$ cat config.mk
export PLATFORM = asap7
export DESIGN_NAME = ax_bx_sequencer
export DESIGN_NICKNAME = d
export VERILOG_FILES = /design/src/rtl/ax_bx_sequencer.sv
export SDC_FILE = /design/constraint.sdc
export NUM_CORES = 1
export LEC_CHECK = 0
export BUFFER_PORTS_ARGS = -buffer_cell BUFx2_ASAP7_75t_R
export CAP_MARGIN = 30
export CORE_AREA = 1 1 8.5 6.9
export CORNER = TC
export CTS_BUF_LIST = BUFx4_ASAP7_75t_R
export DETAILED_ROUTE_END_ITERATION = 8
export DIE_AREA = 0 0 9.5 7.9
export PLACE_DENSITY = 0.82
export RECOVER_POWER = 50
export SETUP_SLACK_MARGIN = 10.0
export SYNTH_ARGS = -nofsm -noshare
export SYNTH_HDL_FRONTEND = slang
export SYNTH_SLANG_ARGS = --single-unit
$ cat constraint.sdc
# times in ps, capacitances in fF
create_clock -name clk -period 340 [get_ports clk]
set_input_delay 34 -clock clk [delete_from_list [all_inputs] [get_ports clk]]
set_output_delay 34 -clock clk [all_outputs]
set_load 2 [all_outputs]
$ cat src/rtl/ax_bx_sequencer.sv
// Fetch/issue controller for the two-register (AX, BX) machine.
// Fetches 6-bit instructions over req/ack and executes them on an internal AX/BX file.
module ax_bx_sequencer #(
  parameter int ADDR_W = 4,
  parameter int W      = 2
) (
  input  logic              clk,
  input  logic              rst,
  input  logic              start,
  input  logic [W-1:0]      ax_init,
  input  logic [W-1:0]      bx_init,
  output logic [ADDR_W-1:0] mem_addr,
  output logic              mem_req,
  input  logic              mem_ack,
  input  logic [5:0]        mem_data,
  output logic [W-1:0]      ax,
  output logic [W-1:0]      bx,
  output logic              busy,
  output logic              halted,
  output logic              err,
  output logic [7:0]        retired
);

  typedef enum logic [1:0] {
    S_IDLE,
    S_FETCH,
    S_EXEC,
    S_DONE
  } state_e;

  localparam logic [3:0] OP_NOP  = 4'b0000;
  localparam logic [3:0] OP_MOV  = 4'b0001;
  localparam logic [3:0] OP_OR   = 4'b0010;
  localparam logic [3:0] OP_XOR  = 4'b0011;
  localparam logic [3:0] OP_NOT  = 4'b0100;
  localparam logic [3:0] OP_AND  = 4'b0111;
  localparam logic [3:0] OP_HALT = 4'b1111;

  state_e              state_q, state_d;
  logic [ADDR_W-1:0]   pc_q, pc_d;
  logic [W-1:0]        ax_q, ax_d;
  logic [W-1:0]        bx_q, bx_d;
  logic                err_q, err_d;
  logic [7:0]          retired_q, retired_d;
  logic [5:0]          ir_q, ir_d;

  // Execute-stage intermediates
  logic [W-1:0]        src1, src2, result;
  logic                legal, is_halt;

  // NOTE: reset is synchronous, so it lives inside the clocked block and every
  // flop (including the instruction register) is cleared for a deterministic restart.
  always_ff @(posedge clk) begin
    if (rst) begin
      state_q   <= S_IDLE;
      pc_q      <= '0;
      ax_q      <= '0;
      bx_q      <= '0;
      err_q     <= 1'b0;
      retired_q <= '0;
      ir_q      <= '0;
    end else begin
      // NOTE: non-blocking assignments so every flop samples the pre-edge values.
      state_q   <= state_d;
      pc_q      <= pc_d;
      ax_q      <= ax_d;
      bx_q      <= bx_d;
      err_q     <= err_d;
      retired_q <= retired_d;
      ir_q      <= ir_d;
    end
  end

  always_comb begin
    // NOTE: every variable gets a hold/default value first so no path infers a latch.
    state_d   = state_q;
    pc_d      = pc_q;
    ax_d      = ax_q;
    bx_d      = bx_q;
    err_d     = err_q;
    retired_d = retired_q;
    ir_d      = ir_q;
    src1      = ir_q[1] ? bx_q : ax_q;
    src2      = ir_q[0] ? bx_q : ax_q;
    result    = src1;
    legal     = 1'b1;
    is_halt   = 1'b0;

    unique case (ir_q[5:2])
      OP_NOP:  result = src1;
      OP_MOV:  result = src2;
      OP_OR:   result = src1 | src2;
      OP_XOR:  result = src1 ^ src2;
      OP_NOT:  result = ~src1;
      OP_AND:  result = src1 & src2;
      OP_HALT: is_halt = 1'b1;
      default: legal = 1'b0;
    endcase

    unique case (state_q)
      S_IDLE, S_DONE: begin
        if (start) begin
          ax_d      = ax_init;
          bx_d      = bx_init;
          pc_d      = '0;
          err_d     = 1'b0;
          retired_d = '0;
          state_d   = S_FETCH;
        end
      end
      S_FETCH: begin
        if (mem_ack) begin
          ir_d    = mem_data;
          state_d = S_EXEC;
        end
      end
      S_EXEC: begin
        if (legal) begin
          if (ir_q[1]) bx_d = result;
          else         ax_d = result;
          pc_d = pc_q + ADDR_W'(1);
          if (retired_q != 8'hFF) retired_d = retired_q + 8'd1;
          state_d = is_halt ? S_DONE : S_FETCH;
        end else begin
          // Illegal opcode: flag it and stop without touching PC or registers.
          err_d   = 1'b1;
          state_d = S_DONE;
        end
      end
      default: state_d = S_IDLE;
    endcase
  end

  assign mem_addr = pc_q;
  assign mem_req  = (state_q == S_FETCH);
  assign busy     = (state_q == S_FETCH) || (state_q == S_EXEC);
  assign halted   = (state_q == S_DONE);
  assign err      = err_q;
  assign ax       = ax_q;
  assign bx       = bx_q;
  assign retired  = retired_q;

endmodule
==> results of run 1 <==
## power by group
group / switching (mW) / internal, mW
combinational: 0.0303 / 0.0249
clock: 0.0263 / 0.0213
sequential: 0.00599 / 0.0921
total: 0.0625 / 0.138
## stage by stage
step / util / setup WS [ps] / power [mW] / instance area, µm² / hold slack (ps)
6_report: 0.6363 / 43.28 / 0.2008 / 26.89 / 4.723
5_1_grt: 0.6363 / 38.27 / 0.2067 / 26.89 / 4.700
4_1_cts: 0.6370 / 45.78 / 0.2016 / 26.91 / 4.196
3_5_place_dp: 0.6273 / 42.52 / 0.1572 / 26.51 / 65.74
3_3_place_gp: 0.6273 / 45.64 / 0.1566 / 26.51 / 65.27
2_1_floorplan: - / 50.01 / 0.1495 / 23.69 / 42.49
## layer usage
metal	GRT usage	vias up	wire length, µm
M3	0.1355	92	186
M2	0.1770	966	185
M4	0.02871	23	41
M5	0.01856	0	17
M6	0	0	0
M7	0	-	0
M1	-	742	-
## worst reg2reg max path: stages, from the launching register on
cell and delay, ps:
DFFHQNx1 68, OR4x2 61, OR4x1 53, OA33x2 55, NAND2x1 22, AND3x2 30
## cell families after synthesis
group	synth area share
AO/OA/AOI/OAI	0.3372
XOR/XNOR	0.02031
AND/OR/NAND/NOR	0.2320
buffers and inverters	0.1028
flip-flops	0.3077
## state kept, by name (all words and copies together), names as in the netlist
signal and cells:
bx 2, mem_addr 4, state_q 2, err 1
ir_q 6, ax 2, retired 8
## placed cells by master, fill, tap and decap left out, types with 3 or more instances in the layout
| cell type | Yosys | routed |
|---|---|---|
| OAI21x1 | 5 | 5 |
| OA211x2 | 9 | 9 |
| AND2x2 | 11 | 11 |
| BUFx4 | 1 | 4 |
| NOR2x1 | 6 | 6 |
| INVx1 | 30 | 31 |
| AND4x1 | 3 | 3 |
| AND3x1 | 9 | 9 |
| AOI21x1 | 9 | 9 |
| BUFx2 | 9 | 34 |
| OR3x1 | 7 | 7 |
| NAND2x1 | 11 | 11 |
| AOI221x1 | 5 | 5 |
| OA21x2 | 8 | 8 |
| DFFHQNx1 | 25 | 25 |
| AO21x1 | 20 | 20 |
## layout make-up
class | instances | area [µm²]
clock buffers | 4 | 0.4082
multi-input cells | 128 | 13.97
well taps | 42 | 1.225
inverters | 32 | 1.429
repair buffers | 35 | 2.566
fillers | 266 | 15.37
flip-flops and latches | 25 | 7.290
## final timing paths
path / start / end / slack (ps)
max reg2reg: retired[1] / retired[2] / 43
min reg2reg: retired[6] / retired[6] / 67
min: start / state_q[0] / 5
max: retired[1] / retired[2] / 43
==> qor.yml, run 1 <==
outcome: "finished, final reports clean"
cts_tree: "built"
setup_tns_ps: 0
diodes: 0
syn2layout_area_growth_pct: 13.48
synth_area_um2: 23.69
place_hpwl_um: 343.5
ys_seq_elements: 25
synthTopCellsByCount: "INVx1, DFFHQNx1, AO21x1, AND2x2, NAND2x1"
yosysSeqAreaShare: 0.3077
cp_slowest_cell: "DFFHQNx1"
via_per_inst: 6.853
synth.distinct_cells: 38
ir_worst_vdd_v: 0.002257
die_w_um: 9.500
portBuffers: 33
synth_area_leaders: "DFFHQNx1, AO21x1, INVx1, AOI21x1, OA211x2"
whs_path_depth: 3
maxCapViolCount: 0
clk_path_buf_depth: 2
worst_ep_required_time_ps: 385
start_util: 0.5607
cts-hold-fix-buffers: 0
routabilityCongestion: 0.5266
synth_warnings: 1
synthCells: 197
core.rowCount: 21
critPathMaxFanout: 7
final_cells: 266
hold_path.class: "input port to register"
total_leakage_power_nw: 23.50
worstRegToRegCells: 5
die_y_um: 7.900
end_kind: "register"
dp.cells: 262
setup_viol: 0
track_usage: 0.07364
grt_pass1_vias: 1627
critPathLaunchType: "register"
clkSlewWorstSetupHoldPaths_ps: 25
critPathKind: "register to register"
fin_crit_sh: 0.8727
drt_wl_total_um: 430
drive_above_1_share: 0.3705
drc: 0
hold_violations: 0
skew_ps: 2.477
wl_per_cell_um: 1.617
worstPathArrival_ps: 342
clock_sinks: 25
num_vias: 1823
worstMarginPinSlew_ps: 71.58
grt_start_max_net_pins: 14
yosysMostFrequentCell: "INVx1"
path_buf_inv: 0
htree_levels: 1
clockRootBuffer: "BUFx4"
final_max_slew_viol_count: 0
slowest_delay_ps: 68
grt_pass1_wl_um: 715
dieArea_um2: 75.05
min_period_ps: 296.7
nets: 239
drt_iter0_drc: 20
cts.repair.resized: 0
io_pins: 34
yosysTopAreaCell: "DFFHQNx1"
synthArstFlopShare: 0
cts_setup_buffers: 0
syn_nets: 211
critPathTopFamily: "simple AND/OR/NAND/NOR gates"
gr-total-overflow: 0
cts_buffers: 3
path_cells: "OR4x2 > OR4x1 > OA33x2 > NAND2x1 > AND3x2"
cp.depth: 5
pwr_density_cell_nw_per_um2: 7469
core-area_um2: 42.25
ant_nets: 0
first_pass_iters: 4
clock_latency_ps: 54
grt_setup_unrepaired: "no"
fmax_mhz: 3370
relSlewSlack: 0.7763
ys.flop_type: "DFFHQNx1"
yosysTopAreaCellShare: 0.3077
syn_area_per_cell_um2: 0.1203
(Power assumes the default switching activity.)
==> inputs of run 2 (changes only) <==
- ABC_AREA: not set -> 1
- CORE_AREA: 1 1 8.5 6.9 -> 1 1 8.9 7.2
- DIE_AREA: 0 0 9.5 7.9 -> 0 0 9.9 8.2
- PLACE_DENSITY: 0.82 -> 0.81
==> qor.yml, run 2 <==
cts_tree: "built"
pwr_density_cell_nw_per_um2: 6823
min_period_ps: 305.5
ys.flop_type: "DFFHQNx1"
place_hpwl_um: 364.8
yosysTopAreaCellShare: 0.2781
dpl_cell_area_um2: 29.26
clock_latency_ps: 54
gr-total-overflow: 0
synthCells: 227
routabilityCongestion: 0.5046
synth_area_um2: 26.22
cts_setup_buffers: 0
endpoint: "retired[7]"
diodes: 0
maxCapViolCount: 0
r2r-start: "state_q[0]"
critPathMaxFanout: 8
start_util: 0.5636
ant_nets: 0
synth_warnings: 1
ys_seq_elements: 25
clkSlewWorstSetupHoldPaths_ps: 26
drt_iter0_drc: 30
synth.distinct_cells: 28
synthArstFlopShare: 0
syn2layout_area_growth_pct: 14.79
synth-simple-area-share: 0.3776
utilization: 0.6470
via_per_inst: 6.003
timing.hold.ws_ps: 0.2864
critPathLaunchType: "register"
clk_path_buf_depth: 2
yosys.area_share.adder: 0
r2r_slack_ps: 34
die_w_um: 9.900
io_pins: 34
whs_path_depth: 2
fin_crit_sh: 0.8986
wl_per_cell_um: 1.442
yosysTopAreaCell: "DFFHQNx1"
synth_comb_area_leader: "simple AND/OR/NAND/NOR gates"
hold_path.class: "input port to register"
syn_area_per_cell_um2: 0.1155
internal_power_mw: 0.1369
drive_above_1_share: 0.3271
swShare: 0.3329
final_cells: 310
mostFrequentLayoutCells: "NAND2x1, BUFx2, INVx1"
worst_ep_required_time_ps: 384
cp_slowest_cell: "DFFHQNx1"
slowest_delay_ps: 69
worstMarginPinSlew_ps: 108.9
setup_tns_ps: 0
first_pass_iters: 2
yosysSeqAreaShare: 0.2781
grt_start_max_net_pins: 14
dieArea_um2: 81.18
synthTopCellsByCount: "NAND2x1, INVx1, DFFHQNx1, NOR2x1, OA21x2"
fin_area_um2: 30.09
fmax_mhz: 3273
dp.cells: 300
nets: 281
yosysMostFrequentCell: "NAND2x1"
grt_pass1_vias: 1774
cts_buffers: 3
drc: 0
clockRootBuffer: "BUFx4"
worstRegToRegCells: 7
end_kind: "register"
synth-compound-area-share: 0.2469
skew_ps: 2.470
ir_worst_vdd_v: 0.002648
largest_register_ffs: 8
power_frac_seq: 0.482
core-area_um2: 46.51
synth_xor_area_frac: 0.006118
final_max_slew_viol_count: 0
synth_area_leaders: "DFFHQNx1, NAND2x1, OAI21x1, OA21x2, NOR2x1"
grt_pass1_wl_um: 765
drt_wl_total_um: 447
num_vias: 1861
grt_setup_unrepaired: "no"
relSlewSlack: 0.6597
r2r_end: "retired[7]"
worst_slack_ps: 34.47
outcome: "finished, final reports clean"
clock_sinks: 25
nFillCells: 239
power_mw: 0.2053
total_leakage_power_nw: 26.38
post-place-ws_ps: 34.02
track_usage: 0.07149
path_cells: "INVx1 > NOR2x1 > OR3x2 > NAND2x2 > BUFx3 > AO21x1 > AND2x2"
hold_violations: 0
critPathKind: "register to register"
worstPathArrival_ps: 350
htree_levels: 1
netSwitchingPower_mw: 0.06834
combPwrFrac: 0.284
die_y_um: 8.200
portBuffers: 33
cp-startpoint: "state_q[0]"
layout_commonest_cell: "NAND2x1"
setup_viol: 0
clkPwrFrac: 0.234
syn_nets: 241
core.rowCount: 22
[run 2: cell types whose count changed after synthesis, moves of 3 or more]
| cell | before | now |
|---|---|---|
| AND2x2 | 11 | 8 |
| AO21x1 | 20 | 6 |
| AOI21x1 | 9 | 14 |
| AOI221x1 | 5 | 0 |
| BUFx2 | 9 | 2 |
| NAND2x1 | 11 | 41 |
| NAND3x1 | 1 | 6 |
| NOR2x1 | 6 | 23 |
| OA211x2 | 9 | 0 |
| OA21x2 | 8 | 20 |
| OAI21x1 | 5 | 18 |
| OR2x2 | 0 | 3 |
| OR3x1 | 7 | 3 |
[run 2: final cells by class]
type                       instances  area, µm²  area share
tap                               44      1.283     0.04264
inverter                          33      1.473     0.04893
multi-input combinational        162      16.53      0.5494
timing repair buffer              42      3.106      0.1032
sequential                        25      7.290      0.2422
clock buffer                       4     0.4082     0.01357
[run 2: repair_timing]
item,4_1_cts,5_1_grt
hold buffers,4,2
resized for setup,0,0
hold endpoints to repair,4,2
[run 2: cells by family (layout without fill, tap and decap cells)]
kind of cell	after synthesis	count (layout)
buf+inv	40	79
compound gates	59	59
flops	25	25
simple gates	102	102
xor+xnor	1	1
[run 2: per-layer routing]
layer | vias up | routed length, µm | GRT usage
M1 | 801 | - | -
M2 | 948 | 201 | 0.1864
M3 | 96 | 188 | 0.1222
M4 | 16 | 44 | 0.02634
M5 | 0 | 13 | 0.01587
M6 | 0 | 0 | 0
M7 | - | 0 | 0
[run 2: critical path, delay by kind of cell (launching register included)]
kind / cells / cell delay, ps
flip-flops: 1 / 69
AND/OR/NAND/NOR: 4 / 143
buffers and inverters: 2 / 61
AO/OA/AOI/OAI: 1 / 20
[run 2: worst min-delay path by stage]
stage	start	to	slack, ps
2_1_floorplan	mem_data[0]	ir_q[0]	45
3_3_place_gp	err	err	51
3_5_place_dp	err	err	52
4_1_cts	mem_data[1]	ir_q[1]	0.6
5_1_grt	rst	retired[2]	0.7
6_report	rst	retired[3]	0.3
[run 2: power groups by stage]
stage | clock network (mW) | logic, mW | registers, mW
6_report | 0.0480 | 0.0584 | 0.0990
5_1_grt | 0.0504 | 0.0617 | 0.0993
4_1_cts | 0.0484 | 0.0584 | 0.0990
3_5_place_dp | 0 | 0.0574 | 0.103
3_3_place_gp | 0 | 0.0570 | 0.103
2_1_floorplan | 0 | 0.0522 | 0.101
==> inputs of run 3 (changes only) <==
- clock period: 340 -> 290 ps (I/O delays scaled with it)
==> qor.yml, run 3 (synthesis results as in run 2) <==
worst_ep_required_time_ps: 335
grt_pass1_vias: 1801
grt_start_max_net_pins: 14
portBuffers: 33
place_hpwl_um: 387.6
cp_common_cell: "NAND2x2"
cts_buffers: 3
syn2layout_area_growth_pct: 17.74
timing.hold.ws_ps: 11.15
num_vias: 1913
power_frac_seq: 0.470
outcome: "finished, final reports clean"
drt_wl_total_um: 477
setup_tns_ps: 0
final_max_slew_viol_count: 0
end_kind: "register"
cp_slowest_cell: "DFFHQNx1"
nets: 290
io_pins: 34
combPwrFrac: 0.299
grt_pass1_wl_um: 782
fin_crit_sh: 0.9157
first_pass_iters: 3
grt_setup_unrepaired: "no"
critPathKind: "register to register"
critPathMaxFanout: 9
total_leakage_power_nw: 27.83
hold_violations: 0
clock_latency_ps: 54
drc: 0
netSwitchingPower_mw: 0.08138
ant_nets: 0
routabilityCongestion: 0.5031
diodes: 0
layout_commonest_cell: "NAND2x1"
track_usage: 0.07423
core.rowCount: 22
dieArea_um2: 81.18
mostFrequentLayoutCells: "NAND2x1, BUFx2, INVx1"
worstPathArrival_ps: 311
nFillCells: 280
gr-total-overflow: 0
htree_levels: 1
die_y_um: 8.200
fmax_mhz: 3766
clkSlewWorstSetupHoldPaths_ps: 26
slowest_delay_ps: 71
relSlewSlack: 0.7603
maxCapViolCount: 0
core-area_um2: 46.51
internal_power_mw: 0.1628
drt_iter0_drc: 23
cts.repair.resized: 0
start_util: 0.5636
pwr_density_cell_nw_per_um2: 7912
clkPwrFrac: 0.231
clockRootBuffer: "BUFx4"
swShare: 0.3332
worstMarginPinSlew_ps: 76.71
hold_path.class: "input port to register"
power_mw: 0.2442
skew_ps: 2.416
drive_above_1_share: 0.3491
cts_tree: "built"
largest_register_ffs: 8
via_per_inst: 5.997
min_period_ps: 265.6
clock_sinks: 25
die_w_um: 9.900
wl_per_cell_um: 1.495
cts_setup_buffers: 0
worst_slack_ps: 24.44
critPathLaunchType: "register"
setup_viol: 0
clk_path_buf_depth: 2
post-place-ws_ps: 19.71
path_cells: "INVx2 > NOR2x1 > OR3x2 > NAND2x2 > NAND2x2 > AND2x4 > NOR2x2"
ir_worst_vdd_v: 0.003634
[run 3: final timing paths]
path | slack [ps] | endpoint | cells after the start | start
max | 24 | retired[1] | 7 | state_q[1]
min | 11 | ir_q[4] | 3 | mem_data[4]
max reg2reg | 24 | retired[1] | 7 | state_q[1]
min reg2reg | 51 | err | 1 | err
[run 3: cell type report]
cell class,count,area (µm²),share of cell area
multi-input cells,162,16.53,0.5357
flip-flops and latches,25,7.290,0.2362
repair buffers,51,3.878,0.1256
inverters,33,1.473,0.04771
well taps,44,1.283,0.04157
clock buffers,4,0.4082,0.01323
[run 3: layer usage]
layer | routed length, µm | up-vias | global-route usage
M7 | 0 | - | 0
M4 | 43 | 19 | 0.03032
M3 | 217 | 81 | 0.1391
M2 | 204 | 994 | 0.1777
M1 | - | 819 | -
M5 | 11 | 0 | 0.01534
M6 | 0 | 0 | 0
[run 3: worst max-delay path, delay by kind of cell (launching register included)]
kind	cells	cell delay, ps
flops	1	71
simple gates	6	163
buf+inv	1	19
[run 3: timing repair]
| action | in CTS | in global routing |
|---|---|---|
| setup endpoints to repair | 0 | 2 |
| hold buffers | 7 | 0 |
| endpoints found under the hold margin | 11 | 0 |
[run 3: per-stage QoR]
step | cell area, µm² | util | instances
floorplan | 26.21 | - | 227
global placement | 29.96 | 0.6442 | 308
detailed placement | 29.96 | 0.6442 | 308
CTS | 30.88 | 0.6640 | 319
global route | 30.87 | 0.6636 | 319
finish | 30.87 | 0.6636 | 319
[run 3: power by group through the flow]
stage	logic, mW	clock network [mW]	registers (mW)
after global placement	0.0708	0	0.119
after detailed placement	0.0716	0	0.119
after floorplan	0.0612	0	0.118
after CTS	0.0734	0.0563	0.115
after global routing	0.0765	0.0595	0.115
final	0.0730	0.0563	0.115
